===== src/rtl/midi_kp_ctrl.sv =====
// rtl/midi_kp_ctrl.sv - MIDI note parser driving a Karplus-Strong voice trigger
module midi_kp_ctrl #(
  parameter int TRIG_LEN  = 16,
  parameter int MIN_DELAY = 8
) (
  input  logic       a_clk,
  input  logic       reset_n,
  input  logic [7:0] rx_data,
  input  logic       rx_valid,
  input  logic [3:0] midi_chan,
  input  logic       omni,
  output logic       trig,
  output logic [6:0] velocity,
  output logic [9:0] delay_length,
  output logic [6:0] note,
  output logic       note_active
);

  typedef enum logic [1:0] {P_IDLE, P_DATA1, P_DATA2} p_state_t;
  typedef enum logic [1:0] {T_IDLE, T_HIGH, T_GAP} t_state_t;

  localparam logic [9:0] RESET_DELAY = 10'd734;
  localparam logic [9:0] MIN_D       = 10'(MIN_DELAY);
  localparam logic [7:0] CNT_LAST    = 8'(TRIG_LEN - 1);

  p_state_t   p_state, p_next;
  t_state_t   t_state, t_next;
  logic [7:0] cnt, cnt_next;

  logic       rs_valid, rs_on;
  logic [6:0] p_note;
  logic       msg_done, msg_done_q, msg_on;
  logic [6:0] msg_note, msg_vel;
  logic       take_note;

  logic       pend;
  logic [6:0] pd_note, pd_vel;
  logic [9:0] pd_delay;
  logic       load, cancel, off_hit;

  // Byte classification; realtime bytes fall through every branch untouched
  logic is_rt, is_status, is_data, note_status;
  assign is_rt       = rx_valid && (rx_data >= 8'hF8);
  assign is_status   = rx_valid && rx_data[7] && !is_rt;
  assign is_data     = rx_valid && !rx_data[7];
  assign note_status = (rx_data[7:5] == 3'b100) && (omni || (rx_data[3:0] == midi_chan));

  // Loop length for a note: octave shifts the base table down from note 48
  function automatic logic [9:0] kp_delay(input logic [6:0] n);
    logic [6:0] m;
    logic [3:0] k;
    logic [2:0] o;
    logic [9:0] base;
    logic [9:0] d;
    m = n - 7'd48;
    if (n >= 7'd48) begin
      k = 4'(m % 7'd12);
      o = 3'(m / 7'd12);
    end else begin
      k = 4'(n % 7'd12);
      o = 3'd0;
    end
    case (k)
      4'd0:    base = 10'd734;
      4'd1:    base = 10'd693;
      4'd2:    base = 10'd654;
      4'd3:    base = 10'd617;
      4'd4:    base = 10'd582;
      4'd5:    base = 10'd550;
      4'd6:    base = 10'd519;
      4'd7:    base = 10'd490;
      4'd8:    base = 10'd462;
      4'd9:    base = 10'd436;
      4'd10:   base = 10'd412;
      default: base = 10'd389;
    endcase
    d = base >> o;
    if (d < MIN_D) d = MIN_D;
    return d;
  endfunction

  // Parser state register
  always_ff @(posedge a_clk) begin
    if (!reset_n) p_state <= P_IDLE;
    else          p_state <= p_next;
  end

  // Parser next state
  always_comb begin
    p_next = p_state;
    if (is_status) begin
      p_next = note_status ? P_DATA1 : P_IDLE;
    end else if (is_data) begin
      case (p_state)
        P_IDLE:  p_next = rs_valid ? P_DATA2 : P_IDLE;
        P_DATA1: p_next = P_DATA2;
        default: p_next = P_IDLE;
      endcase
    end
  end

  // Parser strobes: capture the note byte, or complete the message
  always_comb begin
    take_note = is_data && ((p_state == P_IDLE && rs_valid) || p_state == P_DATA1);
    msg_done  = is_data && (p_state == P_DATA2);
  end

  // Running status and the completed-message register
  always_ff @(posedge a_clk) begin
    if (!reset_n) begin
      rs_valid   <= 1'b0;
      rs_on      <= 1'b0;
      p_note     <= 7'd0;
      msg_done_q <= 1'b0;
      msg_note   <= 7'd0;
      msg_vel    <= 7'd0;
      msg_on     <= 1'b0;
    end else begin
      msg_done_q <= msg_done;
      if (is_status) begin
        rs_valid <= note_status;
        rs_on    <= rx_data[4];
      end
      if (take_note) p_note <= rx_data[6:0];
      if (msg_done) begin
        msg_note <= p_note;
        msg_vel  <= rx_data[6:0];
        msg_on   <= rs_on && (rx_data[6:0] != 7'd0);
      end
    end
  end

  assign cancel  = msg_done_q && !msg_on && pend && (msg_note == pd_note);
  assign off_hit = msg_done_q && !msg_on && (msg_note == note);

  // Pending slot: newest note-on wins, a matching note-off drops it
  always_ff @(posedge a_clk) begin
    if (!reset_n) begin
      pend     <= 1'b0;
      pd_note  <= 7'd0;
      pd_vel   <= 7'd0;
      pd_delay <= RESET_DELAY;
    end else if (msg_done_q && msg_on) begin
      pend     <= 1'b1;
      pd_note  <= msg_note;
      pd_vel   <= msg_vel;
      pd_delay <= kp_delay(msg_note);
    end else if (load || cancel) begin
      pend <= 1'b0;
    end
  end

  // Trigger state and pulse/gap counter register
  always_ff @(posedge a_clk) begin
    if (!reset_n) begin
      t_state <= T_IDLE;
      cnt     <= 8'd0;
    end else begin
      t_state <= t_next;
      cnt     <= cnt_next;
    end
  end

  // Trigger next state: high pulse, equal gap, back-to-back if a note waits
  always_comb begin
    t_next   = t_state;
    cnt_next = cnt;
    case (t_state)
      T_IDLE: begin
        if (pend) begin
          t_next   = T_HIGH;
          cnt_next = CNT_LAST;
        end
      end
      T_HIGH: begin
        if (cnt == 8'd0) begin
          t_next   = T_GAP;
          cnt_next = CNT_LAST;
        end else begin
          cnt_next = cnt - 8'd1;
        end
      end
      T_GAP: begin
        if (cnt == 8'd0) begin
          t_next   = pend ? T_HIGH : T_IDLE;
          cnt_next = CNT_LAST;
        end else begin
          cnt_next = cnt - 8'd1;
        end
      end
      default: t_next = T_IDLE;
    endcase
  end

  // Trigger outputs: pulse level and the T_HIGH entry strobe
  always_comb begin
    trig = (t_state == T_HIGH);
    load = (t_next == T_HIGH) && (t_state != T_HIGH);
  end

  // Voice outputs only move on T_HIGH entry; note-off just drops note_active
  always_ff @(posedge a_clk) begin
    if (!reset_n) begin
      note         <= 7'd0;
      velocity     <= 7'd0;
      delay_length <= RESET_DELAY;
      note_active  <= 1'b0;
    end else if (load) begin
      note         <= pd_note;
      velocity     <= pd_vel;
      delay_length <= pd_delay;
      note_active  <= 1'b1;
    end else if (off_hit) begin
      note_active  <= 1'b0;
    end
  end

endmodule


===== config.mk =====
export PLATFORM = ihp-sg13g2
export DESIGN_NAME = midi_kp_ctrl
export DESIGN_NICKNAME = d
export VERILOG_FILES = /design/src/rtl/midi_kp_ctrl.sv
export SDC_FILE = /design/constraint.sdc
export NUM_CORES = 1
export LEC_CHECK = 0
export ABC_AREA = 0
export BUFFER_PORTS_ARGS = -buffer_cell sg13g2_buf_4
export CAP_MARGIN = 20
export CORE_MARGIN = 22
export CORE_UTILIZATION = 50
export DETAILED_ROUTE_END_ITERATION = 7
export GPL_TIMING_DRIVEN = 0
export PLACE_DENSITY_LB_ADDON = 0.08
export SKIP_CTS_REPAIR_TIMING = 1
export SLEW_MARGIN = 20
export SYNTH_ARGS = -nofsm -noshare
export SYNTH_HDL_FRONTEND = slang
export SYNTH_SLANG_ARGS = --single-unit

===== constraint.sdc =====
create_clock -name a_clk -period 1.95 [get_ports a_clk]
set_clock_uncertainty 0.05 [all_clocks]
set_input_delay 0.0975 -clock a_clk [delete_from_list [all_inputs] [get_ports a_clk]]
set_output_delay 0.0975 -clock a_clk [all_outputs]
set_load 0.05 [all_outputs]

# [After elaboration in Yosys (flattened, before gate mapping)]
# Memories as Yosys holds them, arrays and structs flattened.
# Cells that the tools add are included.
[totals] regBits=87 latch_bits=0 ram_bits=0 romBits=160 input_bits=16 elab_cells=96 n_memories=1
[mem_list] memory="(name not given)" words=16 width=10 read_ports=1 rd_clocked_by_memory_dff=0 wr=0 line="63" source="case (k)"
[op_classes] addsub=2 n_mul=0 n_div=3 n_lt_le_gt_ge=3 eq_ne=11 shifts=1 mux=26 n_bitwise=0 reduce_logical=31
[op_table] op="2-to-1 mux 10 bit" count=3
[op_table] op="2-to-1 mux 8 bit" count=2
[op_table] op="case mux 8 bit (2 select lines)" count=1
[op_table] op="logical AND 1 bit" count=15
[op_table] op="== test 7 bit" count=2
[op_table] op="remainder unit 7 x 4 -> 7 bit (second input constant)" count=2
[op_table] op="2-to-1 mux 2 bit" count=6
[op_table] op="2-to-1 mux 4 bit" count=3
[op_table] op="< comparator 10 x 4 -> 1 bit (second input constant)" count=1
[op_table] op=">> shifter 10 x 3 -> 10 bit" count=1
[op_table] op="2-to-1 mux 3 bit" count=3
[op_table] op=">= comparator 8 bit (second input constant)" count=1
[op_table] op="logical NOT 8 bit" count=1
[op_table] op="nonzero test 2 bit" count=4
[op_table] op="subtractor 8 x 1 -> 8 bit (second input constant)" count=1
[op_table] op="divider 7 x 4 -> 7 bit (second input constant)" count=1
[op_table] op=">= comparator 7 x 6 -> 1 bit (second input constant)" count=1
[op_table] op="nonzero test 7 bit" count=1
[op_table] op="subtractor 7 x 6 -> 7 bit (second input constant)" count=1
[op_table] op="== test 2 x 1 -> 1 bit (second input constant)" count=3
[op_table] op="2-to-1 mux 1 bit" count=6
[op_table] op="case mux 2 bit (3 select lines)" count=1
[op_table] op="== test 2 bit (second input constant)" count=2
[op_table] op="== test 4 bit" count=1
[op_table] op="other kinds (9)" count=14

# [Depth between registers and ports, before layout]
# Gate-level depths: netlist of the first run.
# An unclocked memory read counts as a cell.
[logic_depth] ltp_word=11 mapped_depth=11 ltp_nobuf=8

# [Least setup slack after synthesis of the first run]
# OpenSTA, ideal clock, no wires.
[synth_timing] path_kind="reg-to-reg" start="register msg_note[4]" end="register pd_delay[0]" setup_ns=0.119 t_arrival_ns=1.387 required_time_ns=1.781 slack_ns=0.394 stages_incl_launch_ff=11 n_path_buf=2 cell_sequence="dfrbpq_1 > buf_16 > nor2b_1 > mux2_1 > a221oi_1 > and2_1 > buf_8 > mux2_1 > a221oi_1 > nor4_2 > a21o_1"
[synth_between] elab_chain_cells=11 elab_cells_between_ends=17 cone_classes="add/sub (1); div (3); order compare (2); shift (1); mux (9); memory (1)"
[synth_rtl] item="from (decl)" line="33" source="logic [6:0] msg_note, msg_vel;"
[synth_rtl] item="from (signal assigned)" line="126" source="msg_note <= p_note;"
[synth_rtl] item="subtractor 7 x 6 -> 7 bit" line="55" source="m = n - 7'd48;"
[synth_rtl] item="remainder unit 7 x 4 -> 7 bit" line="57" source="k = 4'(m % 7'd12);"
[synth_rtl] item="2-to-1 mux 4 bit" line="56" source="if (n >= 7'd48) begin"
[synth_rtl] item="2-to-1 mux 4 bit" line="143" source="end else if (msg_done_q && msg_on) begin"
[synth_rtl] item="2-to-1 mux 4 bit" line="138" source="if (!reset_n) begin"
[synth_rtl] item="memory (16 x 10 bit)"
[synth_rtl] item="2-to-1 mux 10 bit" line="143"
[synth_rtl] item="2-to-1 mux 10 bit" line="138"
[synth_rtl] item=">> shifter 10 x 3 -> 10 bit *" line="77" source="d = base >> o;"
[synth_rtl] item="< comparator 10 x 4 -> 1 bit" line="78" source="if (d < MIN_D) d = MIN_D;"
[synth_rtl] item="2-to-1 mux 10 bit *" line="78"
[synth_rtl] item="to (signal assigned)" line="147" source="pd_delay <= kp_delay(msg_note);"
[synth_rtl] item="to (decl)" line="38" source="logic [9:0] pd_delay;"
# Every way passes the cells marked *; elsewhere a longest branch is shown, timed or not. The select of a mux whose other input is x is not followed.
# A chain may end at the register's enable or synchronous reset.

# [Final worst setup path of the first run]
[layout_timing] start="register msg_note[4]" end="register pd_delay[5]"
# Same word-level chain as after synthesis.

==> flow_metrics.env, run 1 <==
export IMPL_clkSlewWorstSetupHoldPaths_ns=0.03
export IMPL_synth_main_ff_cell="dfrbpq_1"
export IMPL_timing_worst_setup_path_type="reg2reg"
export IMPL_drive_above_1_share=0.145
export IMPL_fillCellCount=989
export IMPL_wirelength_um=25200
export IMPL_clockRootBuffer="buf_8"
export IMPL_r2r_start="msg_note[4]"
export IMPL_ys_seq_area_frac=0.412
export IMPL_place_congestion=0.562
export IMPL_rr_endpoint="pd_delay[5]"
export IMPL_max_freq_mhz=511
export IMPL_syn_avg_cell_area_sq_um=14.3
export IMPL_drv_slew=0
export IMPL_port_buffers=40
export IMPL_grt_pass1_vias=5690
export IMPL_p_per_area_nw_per_um2=321
export IMPL_violations="fanout limit, setup timing"
export IMPL_insertion_delay_ns=0.29
export IMPL_drt_metal2_wl_um=12300
export IMPL_dr_total_vias=5907
export IMPL_wl_per_cell_um=26.1
export IMPL_synth_seq_cells=87
export IMPL_worstHoldStart="omni"
export IMPL_fin_crit_ns=1.96
export IMPL_dp_cells=904
export IMPL_cts_sinks=87
export IMPL_cp_slowest_cell="dfrbpq_2"
export IMPL_area_growth_synth_to_final_pct=29.1
export IMPL_hold_violations=0
export IMPL_rsz0062_at_grt="yes"
export IMPL_nWellTaps=0
export IMPL_metal3RoutedLength_um=11100
export IMPL_ff2ff_path_depth=16
export IMPL_worstPathArrival_ns=2.07
export IMPL_crit_top_cell="buf_1"
export IMPL_die_y_um=188
export IMPL_fin_cells=968
export IMPL_tightest_slew_ns=0.365
export IMPL_tritoncts="built"
export IMPL_drc=0
export IMPL_total_power_mw=4.30
export IMPL_drv_fanout=1
export IMPL_ir_drop_uv=7030
export IMPL_path_cells="buf_16 > buf_8 > xnor2_1 > buf_1 > buf_1 > buf_1 > buf_1 > buf_1 > buf_1 > buf_1 > and2_1 > a22oi_1 > nand4_1 > nand3_1 > a22oi_1 > a21oi_1"
export IMPL_grt_max_degree=17
export IMPL_rrSetupSlack_ns=-0.008
export IMPL_viasPerCell=6.10
export IMPL_p_leak_nw=512
export IMPL_finalWorstSetupSlack_ns=-0.00827
export IMPL_htreeDepth=4
export IMPL_min_to="p_state[0]"
export IMPL_slew_headroom=0.854
export IMPL_maxCapViolCount=0
export IMPL_dp_final_hpwl_um=19400
export IMPL_overflow=0
export IMPL_cp_max_fo=8
export IMPL_synthesis_area_sq_um=10400
export IMPL_antenna_found_initial=0
export IMPL_ys_warnings_count=1
export IMPL_fin_crit_sh=1.00
export IMPL_required_ns=2.06
export IMPL_drt_pass1_iterations=5
export IMPL_post_route_util=0.666
export IMPL_diodes=0
export IMPL_grt_usage=0.0924
export IMPL_synth_cell_types=36
export IMPL_die_width_um=188
export IMPL_numCtsBuffers=17
export IMPL_ant_nets=0
export IMPL_initial_utilization=0.516
export IMPL_outcome="finished, violations left"
export IMPL_dieArea_sq_um=35300
export IMPL_clock_path_buffers=2
export IMPL_hp_class="in2reg"
export IMPL_syn_inst=725
export IMPL_finalSetupViolations=1
export IMPL_slowest_delay_ns=0.21
export IMPL_top_level_ports=42
export IMPL_core_rowCount=37
export IMPL_critPathCaptureType="register"
export IMPL_drt_initial_drc_count=560
export IMPL_nNetsFinal=977
export IMPL_grt_pass1_wl_um=38400
export IMPL_routed_wl_metal4_um=1740
export IMPL_hold_depth=3
export IMPL_coreArea_sq_um=20100
export IMPL_startpoint_type="register"
flip-flops by register name, summed over array words and instances, names as in the netlist, 2 cells and up:
register      count
cnt               8
delay_length     10
msg_note          7
msg_vel           7
note              7
p_note            7
p_state           2
pd_delay         10
pd_note           7
pd_vel            7
t_state           2
velocity          7
per-stage QoR:
step / TNS, ns / hold WS, ns / setup slack (ns) / area [sq um]
after floorplan: 0 / 0.153 / 0.394 / 11000
after global placement: 0 / 0.225 / 0.170 / 11600
after detailed placement: -3.53 / 0.226 / -0.439 / 11900
after CTS: -3.67 / -0.0639 / -0.448 / 12700
after global routing: -0.228 / 0.0333 / -0.126 / 13400
final: -0.00827 / 0.0151 / -0.00827 / 13400
logic make-up after synthesis:
family          synth area share
other cells             0.000701
mux                       0.0193
simple gates               0.278
flops                      0.412
compound gates             0.173
xor+xnor                  0.0421
buf+inv                   0.0754
where the power goes:
group	internal [mW]	switching, mW
Sequential	2.38	0.00107
Clock	1.24	0.581
Combinational	0.0339	0.0605
Total	3.65	0.643
how the worst max path moves through the flow:
stage | startpoint | end | slack, ns | cells past startpoint
2_1_floorplan | msg_note[4] | pd_delay[0] | 0.39 | 10
3_3_place_gp | msg_note[5] | pd_delay[0] | 0.17 | 9
3_5_place_dp | msg_note[5] | pd_delay[2] | -0.44 | 13
4_1_cts | msg_note[5] | pd_delay[2] | -0.45 | 13
5_1_grt | msg_note[4] | pd_delay[5] | -0.13 | 16
6_report | msg_note[4] | pd_delay[5] | -0.008 | 16
critical path: cells and delay by family (launching register included):
kind / cells / cell delay [ns]
buffers and inverters: 9 / 0.73
xor gates and xnor gates: 1 / 0.13
and+or+nand+nor: 3 / 0.36
DFF: 1 / 0.21
AOI/OAI and AO/OA: 3 / 0.34
cell usage after synthesis (4+ instances only):
master / instances / share of area
nand2_1: 135 / 0.095
a21oi_1: 99 / 0.087
dfrbpq_1: 87 / 0.41
nor2_1: 47 / 0.033
nand2b_1: 44 / 0.039
o21ai_1: 42 / 0.037
buf_1: 33 / 0.023
nand3_1: 27 / 0.024
a22oi_1: 21 / 0.022
nor3_1: 19 / 0.017
xor2_1: 16 / 0.022
buf_2: 15 / 0.013
a221oi_1: 14 / 0.020
xnor2_1: 14 / 0.020
and2_1: 13 / 0.011
nor2b_1: 12 / 0.011
mux2_1: 11 / 0.019
inv_1: 9 / 0.0047
nor4_1: 9 / 0.0095
nand4_1: 8 / 0.0084
buf_4: 7 / 0.0098
a21o_1: 6 / 0.0074
buf_8: 6 / 0.014
or2_1: 6 / 0.0053
nand3b_1: 4 / 0.0049
layer usage:
metal,track usage,part of all wire,vias up
Metal1,-,-,2938
Metal2,0.227,0.49,2629
Metal3,0.150,0.44,319
Metal4,0.00176,0.069,21
Metal5,0.000392,0.0040,-
final cells by class:
type	instances	area (sq um)	share of cell area
Buffer	63	758	0.0568
Timing Repair Buffer	131	1470	0.110
Clock inverter	9	49.0	0.00367
Clock buffer	17	749	0.0561
Tie cell	87	631	0.0473
Inverter	12	74.4	0.00557
Multi-Input combinational cell	562	5370	0.401
Sequential cell	87	4270	0.319
cell usage in the layout, fill, tap and decap left out, drive strengths merged:
cell type | netlist | routed
or2 | 6 | 6
dlygate4sd3 | 0 | 7
a21o | 6 | 6
nand2 | 137 | 137
a221oi | 14 | 14
nand3 | 27 | 27
o21ai | 42 | 42
and3 | 2 | 2
a21oi | 99 | 99
xnor2 | 14 | 14
nor3 | 22 | 22
a22oi | 21 | 21
and2 | 13 | 13
nand4 | 8 | 8
xor2 | 16 | 16
inv | 12 | 21
nand2b | 45 | 45
nor4 | 12 | 12
mux2 | 11 | 11
or3 | 1 | 1
buf | 63 | 204
tiehi | 1 | 87
nand3b | 4 | 4
nor2b | 14 | 14
dfrbpq | 87 | 87
nor2 | 48 | 48
No activity file was read; power rests on OpenSTA's default activity.
==> run 2: changes to the inputs <==
- SKIP_CTS_REPAIR_TIMING: 1 -> unset
==> run 2 against run 1 <==
Wire length decreased by 0.89%; design area decreased by 0.41%; die area unchanged; critical path depth decreased by 4; largest power group unchanged; first-iteration DRC count decreased by 6.8%; global-route usage increased by 0.10 points; clock power about the same; sequential power about the same; critical path type unchanged; combinational power about the same; setup slack improved by 0.090 ns; non-clock buffer count decreased by 7; the run ends with fanout limit unresolved; utilization decreased by 0.27 points.
==> flow_metrics.env, run 2 (synthesized netlist as in run 1, its figures left out) <==
export IMPL_routed_wl_metal4_um=1580
export IMPL_total_power_mw=4.29
export IMPL_drive_above_1_share=0.144
export IMPL_tritoncts="built"
export IMPL_top_layer="Metal5"
export IMPL_crit_top_cell="buf_4"
export IMPL_fin_cells=961
export IMPL_finalWorstSetupSlack_ns=0.0818
export IMPL_clock_path_buffers=2
export IMPL_p_leak_nw=514
export IMPL_coreArea_sq_um=20100
export IMPL_crit_cells=12
export IMPL_grt_pass1_vias=5732
export IMPL_clockRootBuffer="buf_8"
export IMPL_drv_fanout=1
export IMPL_numCtsBuffers=17
export IMPL_fin_crit_ns=1.87
export IMPL_slew_headroom=0.859
export IMPL_dr_total_vias=5893
export IMPL_tightest_slew_ns=0.354
export IMPL_drt_metal2_wl_um=12200
export IMPL_cpLargestDelayFamily="buffers and inverters"
export IMPL_nNetsFinal=970
export IMPL_post_route_util=0.663
export IMPL_insertion_delay_ns=0.29
export IMPL_dp_cells=904
export IMPL_ant_nets=0
export IMPL_dp_final_hpwl_um=19400
export IMPL_timing_worst_setup_path_type="reg2reg"
export IMPL_initial_utilization=0.516
export IMPL_cts_sinks=87
export IMPL_port_buffers=40
export IMPL_antenna_found_initial=0
export IMPL_max_freq_mhz=535
export IMPL_wirelength_um=25000
export IMPL_finalSetupViolations=0
export IMPL_nWellTaps=0
export IMPL_maxCapViolCount=0
export IMPL_outcome="finished, violations left"
export IMPL_fin_crit_sh=0.958
export IMPL_place_congestion=0.562
export IMPL_area_growth_synth_to_final_pct=28.6
export IMPL_p_per_area_nw_per_um2=322
export IMPL_path_cells="buf_16 > buf_2 > buf_4 > buf_2 > buf_4 > buf_4 > mux2_2 > a21oi_1 > mux2_1 > a21oi_2 > o21ai_1 > a21o_1"
export IMPL_hold_depth=3
export IMPL_top_regs="delay_length x10, pd_delay x10, cnt x8"
export IMPL_ff2ff_path_depth=12
export IMPL_fillCellCount=993
export IMPL_multi_input_area_sq_um=5360
export IMPL_diodes=0
export IMPL_hp_class="in2reg"
export IMPL_required_ns=2.07
export IMPL_ir_drop_uv=7010
export IMPL_clkSlewWorstSetupHoldPaths_ns=0.03
export IMPL_drc=0
export IMPL_wl_per_cell_um=26.0
export IMPL_critPathBufInv=6
export IMPL_grt_pass1_wl_um=38900
export IMPL_rrSetupSlack_ns=0.08
export IMPL_final_cell_mix="134 x nand2_1, 97 x a21oi_1, 87 x tiehi"
export IMPL_layout_commonest_cell="nand2_1"
export IMPL_violations="fanout limit"
export IMPL_hold_violations=0
export IMPL_seq_area_sq_um=4270
export IMPL_drt_pass1_iterations=5
export IMPL_startpoint_type="register"
export IMPL_grt_max_degree=17
export IMPL_dpl_instance_area_sq_um=11900
export IMPL_grt_usage=0.0934
export IMPL_cp_slowest_cell="mux2_2"
export IMPL_overflow=0
export IMPL_metal3RoutedLength_um=11100
export IMPL_design_area_sq_um=13300
export IMPL_htreeDepth=4
export IMPL_dieArea_sq_um=35300
export IMPL_drt_initial_drc_count=522
export IMPL_cp_max_fo=8
export IMPL_drv_slew=0
export IMPL_core_rowCount=37
export IMPL_worstPathArrival_ns=1.99
export IMPL_slowest_delay_ns=0.23
export IMPL_viasPerCell=6.13
export IMPL_critPathCaptureType="register"
export IMPL_top_level_ports=42
export IMPL_die_y_um=188
export IMPL_die_width_um=188
export IMPL_post_place_ws_ns=-0.439
-- run 2: what timing repair did --
action | in CTS | in global routing
setup endpoints to repair | 13 | 12
setup buffers | 2 | 22
endpoints found under the hold margin | 14 | 0
hold buffers | 7 | 0
gates resized for setup | 27 | 34
pin swaps | 4 | 12
-- run 2: path summary, 6_finish.rpt --
path,from,to
worst max-delay path,msg_note[5],pd_delay[0]
worst min-delay path,omni,p_state[0]
worst max register to register,msg_note[5],pd_delay[0]
worst min register to register,pd_vel[3],velocity[3]
-- run 2: cell type report --
cell class / instances / share of cell area
repair buffers: 124 / 0.107
flip-flops and latches: 87 / 0.321
inverters: 12 / 0.00559
clock inverters: 9 / 0.00368
multi-input cells: 562 / 0.402
clock buffers: 17 / 0.0563
plain buffers: 63 / 0.0570
tie cells: 87 / 0.0474
-- run 2: power by group --
| group | switching [mW] | total (mW) | internal (mW) |
|---|---|---|---|
| clock | 0.576 | 1.82 | 1.24 |
| sequential | 0.00110 | 2.38 | 2.38 |
| combinational | 0.0602 | 0.0943 | 0.0339 |
| total | 0.638 | 4.29 | 3.65 |
-- run 2: worst reg2reg max path, stage by stage, from the launching register on --
cell and delay (ns):
dfrbpq_2 0.21, buf_16 0.08, buf_2 0.12, buf_4 0.13, buf_2 0.13, buf_4 0.12, buf_4 0.12, mux2_2 0.23
a21oi_1 0.11, mux2_1 0.12, a21oi_2 0.08, o21ai_1 0.11, a21o_1 0.13
-- run 2: metal layers --
layer / vias to the layer above / global-route usage
Metal5: - / 0.000392
Metal1: 2928 / -
Metal3: 304 / 0.152
Metal2: 2639 / 0.229
Metal4: 22 / 0.000879
-- run 2: through the flow --
stage	setup TNS (ns)	hold slack [ns]
after global routing	-0.0903	0.0333
after CTS	0	0.00240
after floorplan	0	0.153
after global placement	0	0.225
after detailed placement	-3.53	0.226
final	0	0.0176
==> run 3: changes to the inputs <==
- REMOVE_ABC_BUFFERS: unset -> 1
==> run 3 against run 2 <==
The run still ends with fanout limit unresolved; register-to-register slack better by 0.03 ns; utilization fell by 2.7 points; total power up 0.21%; combinational power fell by 3.8%; via count shrank 4.7%; fmax rose by 1.8%; sequential power barely moved; non-clock buffer count shrank 32; clock power barely moved; first-iteration DRC count down 33%; wire length shrank 13%; largest cell class unchanged.
==> flow_metrics.env, run 3 (synthesized netlist as in run 1, its figures left out) <==
export IMPL_outcome="finished, violations left"
export IMPL_violations="fanout limit"
export IMPL_drv_slew=0
export IMPL_die_width_um=188
export IMPL_nNetsFinal=938
export IMPL_drive_above_1_share=0.119
export IMPL_fin_crit_ns=1.84
export IMPL_critPathCaptureType="register"
export IMPL_cts_sinks=87
export IMPL_cpLargestDelayFamily="buffers and inverters"
export IMPL_ir_drop_uv=14200
export IMPL_max_freq_mhz=545
export IMPL_ant_nets=0
export IMPL_startpoint_type="register"
export IMPL_slowest_delay_ns=0.21
export IMPL_maxCapViolCount=0
export IMPL_tightest_slew_ns=0.236
export IMPL_cp_max_fo=8
export IMPL_clockRootBuffer="buf_8"
export IMPL_die_y_um=188
export IMPL_initial_utilization=0.516
export IMPL_crit_top_cell="buf_4"
export IMPL_core_rowCount=37
export IMPL_fin_crit_sh=0.941
export IMPL_post_route_util=0.636
export IMPL_place_congestion=0.532
export IMPL_path_cells="buf_8 > buf_4 > inv_2 > buf_4 > mux2_1 > a221oi_1 > buf_2 > buf_1 > nand2_2 > nand2_1 > nand3_1 > buf_4 > a22oi_1 > a21oi_1"
export IMPL_whs_ns=0.0286
export IMPL_tritoncts="built"
export IMPL_grt_usage=0.0837
export IMPL_top_regs="delay_length x10, pd_delay x10, cnt x8"
export IMPL_dpl_instance_area_sq_um=11500
export IMPL_dieArea_sq_um=35300
export IMPL_htreeDepth=4
export IMPL_grt_pass1_wl_um=35400
export IMPL_critPathBufInv=7
export IMPL_layout_commonest_cell="nand2_1"
export IMPL_slew_headroom=0.906
export IMPL_insertion_delay_ns=0.30
export IMPL_dp_final_hpwl_um=16600
export IMPL_grt_pass1_vias=5678
export IMPL_drc=0
export IMPL_top_level_ports=42
export IMPL_clock_path_buffers=2
export IMPL_hp_class="in2reg"
export IMPL_grt_max_degree=17
export IMPL_final_cell_mix="134 x nand2_1, 99 x a21oi_1, 87 x tiehi"
export IMPL_dr_total_vias=5614
export IMPL_timing_worst_setup_path_type="reg2reg"
export IMPL_p_leak_nw=526
export IMPL_fillCellCount=1067
export IMPL_numCtsBuffers=17
export IMPL_drt_initial_drc_count=351
export IMPL_overflow=0
export IMPL_coreArea_sq_um=20100
export IMPL_diodes=0
export IMPL_seq_area_sq_um=4270
export IMPL_p_per_area_nw_per_um2=337
export IMPL_drt_pass1_iterations=4
export IMPL_required_ns=2.07
export IMPL_multi_input_area_sq_um=5330
export IMPL_antenna_found_initial=0
export IMPL_post_place_ws_ns=-0.489
export IMPL_drv_fanout=1
export IMPL_viasPerCell=6.04
export IMPL_cp_slowest_cell="a221oi_1"
export IMPL_area_growth_synth_to_final_pct=23.3
export IMPL_design_area_sq_um=12800
export IMPL_wirelength_um=21700
export IMPL_port_buffers=41
export IMPL_finalSetupViolations=0
export IMPL_nWellTaps=0
export IMPL_total_power_mw=4.30
export IMPL_clkSlewWorstSetupHoldPaths_ns=0.03
export IMPL_hold_violations=0
export IMPL_worstPathArrival_ns=1.95
export IMPL_wl_per_cell_um=23.3
export IMPL_finalWorstSetupSlack_ns=0.115
## run 3: cell count changes in the layout (fill, tap and decap cells not counted), moves of 2 or more
cell,before,now
a21oi_1,97,99
a21oi_2,2,0
buf_1,85,79
buf_16,18,16
buf_2,20,14
buf_4,60,50
buf_8,14,6
inv_2,2,4
## run 3: worst register-to-register path, delay by kind of cell (launching register included)
| family | cells | stage delay, ns |
|---|---|---|
| flip-flops | 1 | 0.20 |
| AO/OA/AOI/OAI | 3 | 0.39 |
| buffers and inverters | 7 | 0.65 |
| AND/OR/NAND/NOR | 3 | 0.23 |
| multiplexers | 1 | 0.18 |
## run 3: final cells by class
class,count,share of cell area
sequential,87,0.335
tie,87,0.0495
clock buffer,17,0.0587
clock inverter,9,0.00384
timing repair buffer,155,0.130
inverter,12,0.00569
multi-input combinational,562,0.418
## run 3: routing by layer
metal | wire, um | global-route usage
Metal2 | 10800 | 0.205
Metal3 | 9920 | 0.136
Metal4 | 1010 | 0.00176
Metal5 | 0 | 0
## run 3: metrics by stage
stage               setup TNS [ns]  cells
detailed placement           -2.62    879
CTS                              0    924
floorplan                  -0.0558    748
global placement             -4.66    789
global route              -0.00601    929
finish                           0    929
## run 3: worst paths after layout
check | slack, ns | start | cells after the start | to
max | 0.11 | msg_note[2] | 14 | pd_delay[5]
max reg2reg | 0.11 | msg_note[2] | 14 | pd_delay[5]
min reg2reg | 0.24 | pd_vel[5] | 2 | velocity[5]
min | 0.03 | omni | 3 | rs_valid
## run 3: timing repair
| action | in CTS | in global routing |
|---|---|---|
| setup endpoints to repair | 7 | 12 |
| endpoints found under the hold margin | 14 | 0 |
| hold buffers | 7 | 0 |
| pin swaps | 7 | 6 |
| gates resized for setup | 25 | 28 |
| cloned | 0 | 0 |
| setup buffers | 13 | 8 |
## run 3: power by group
part           internal, mW  switching [mW]
Clock                  1.24           0.588
Combinational        0.0342          0.0564
Sequential             2.38         0.00113
Total                  3.65           0.645
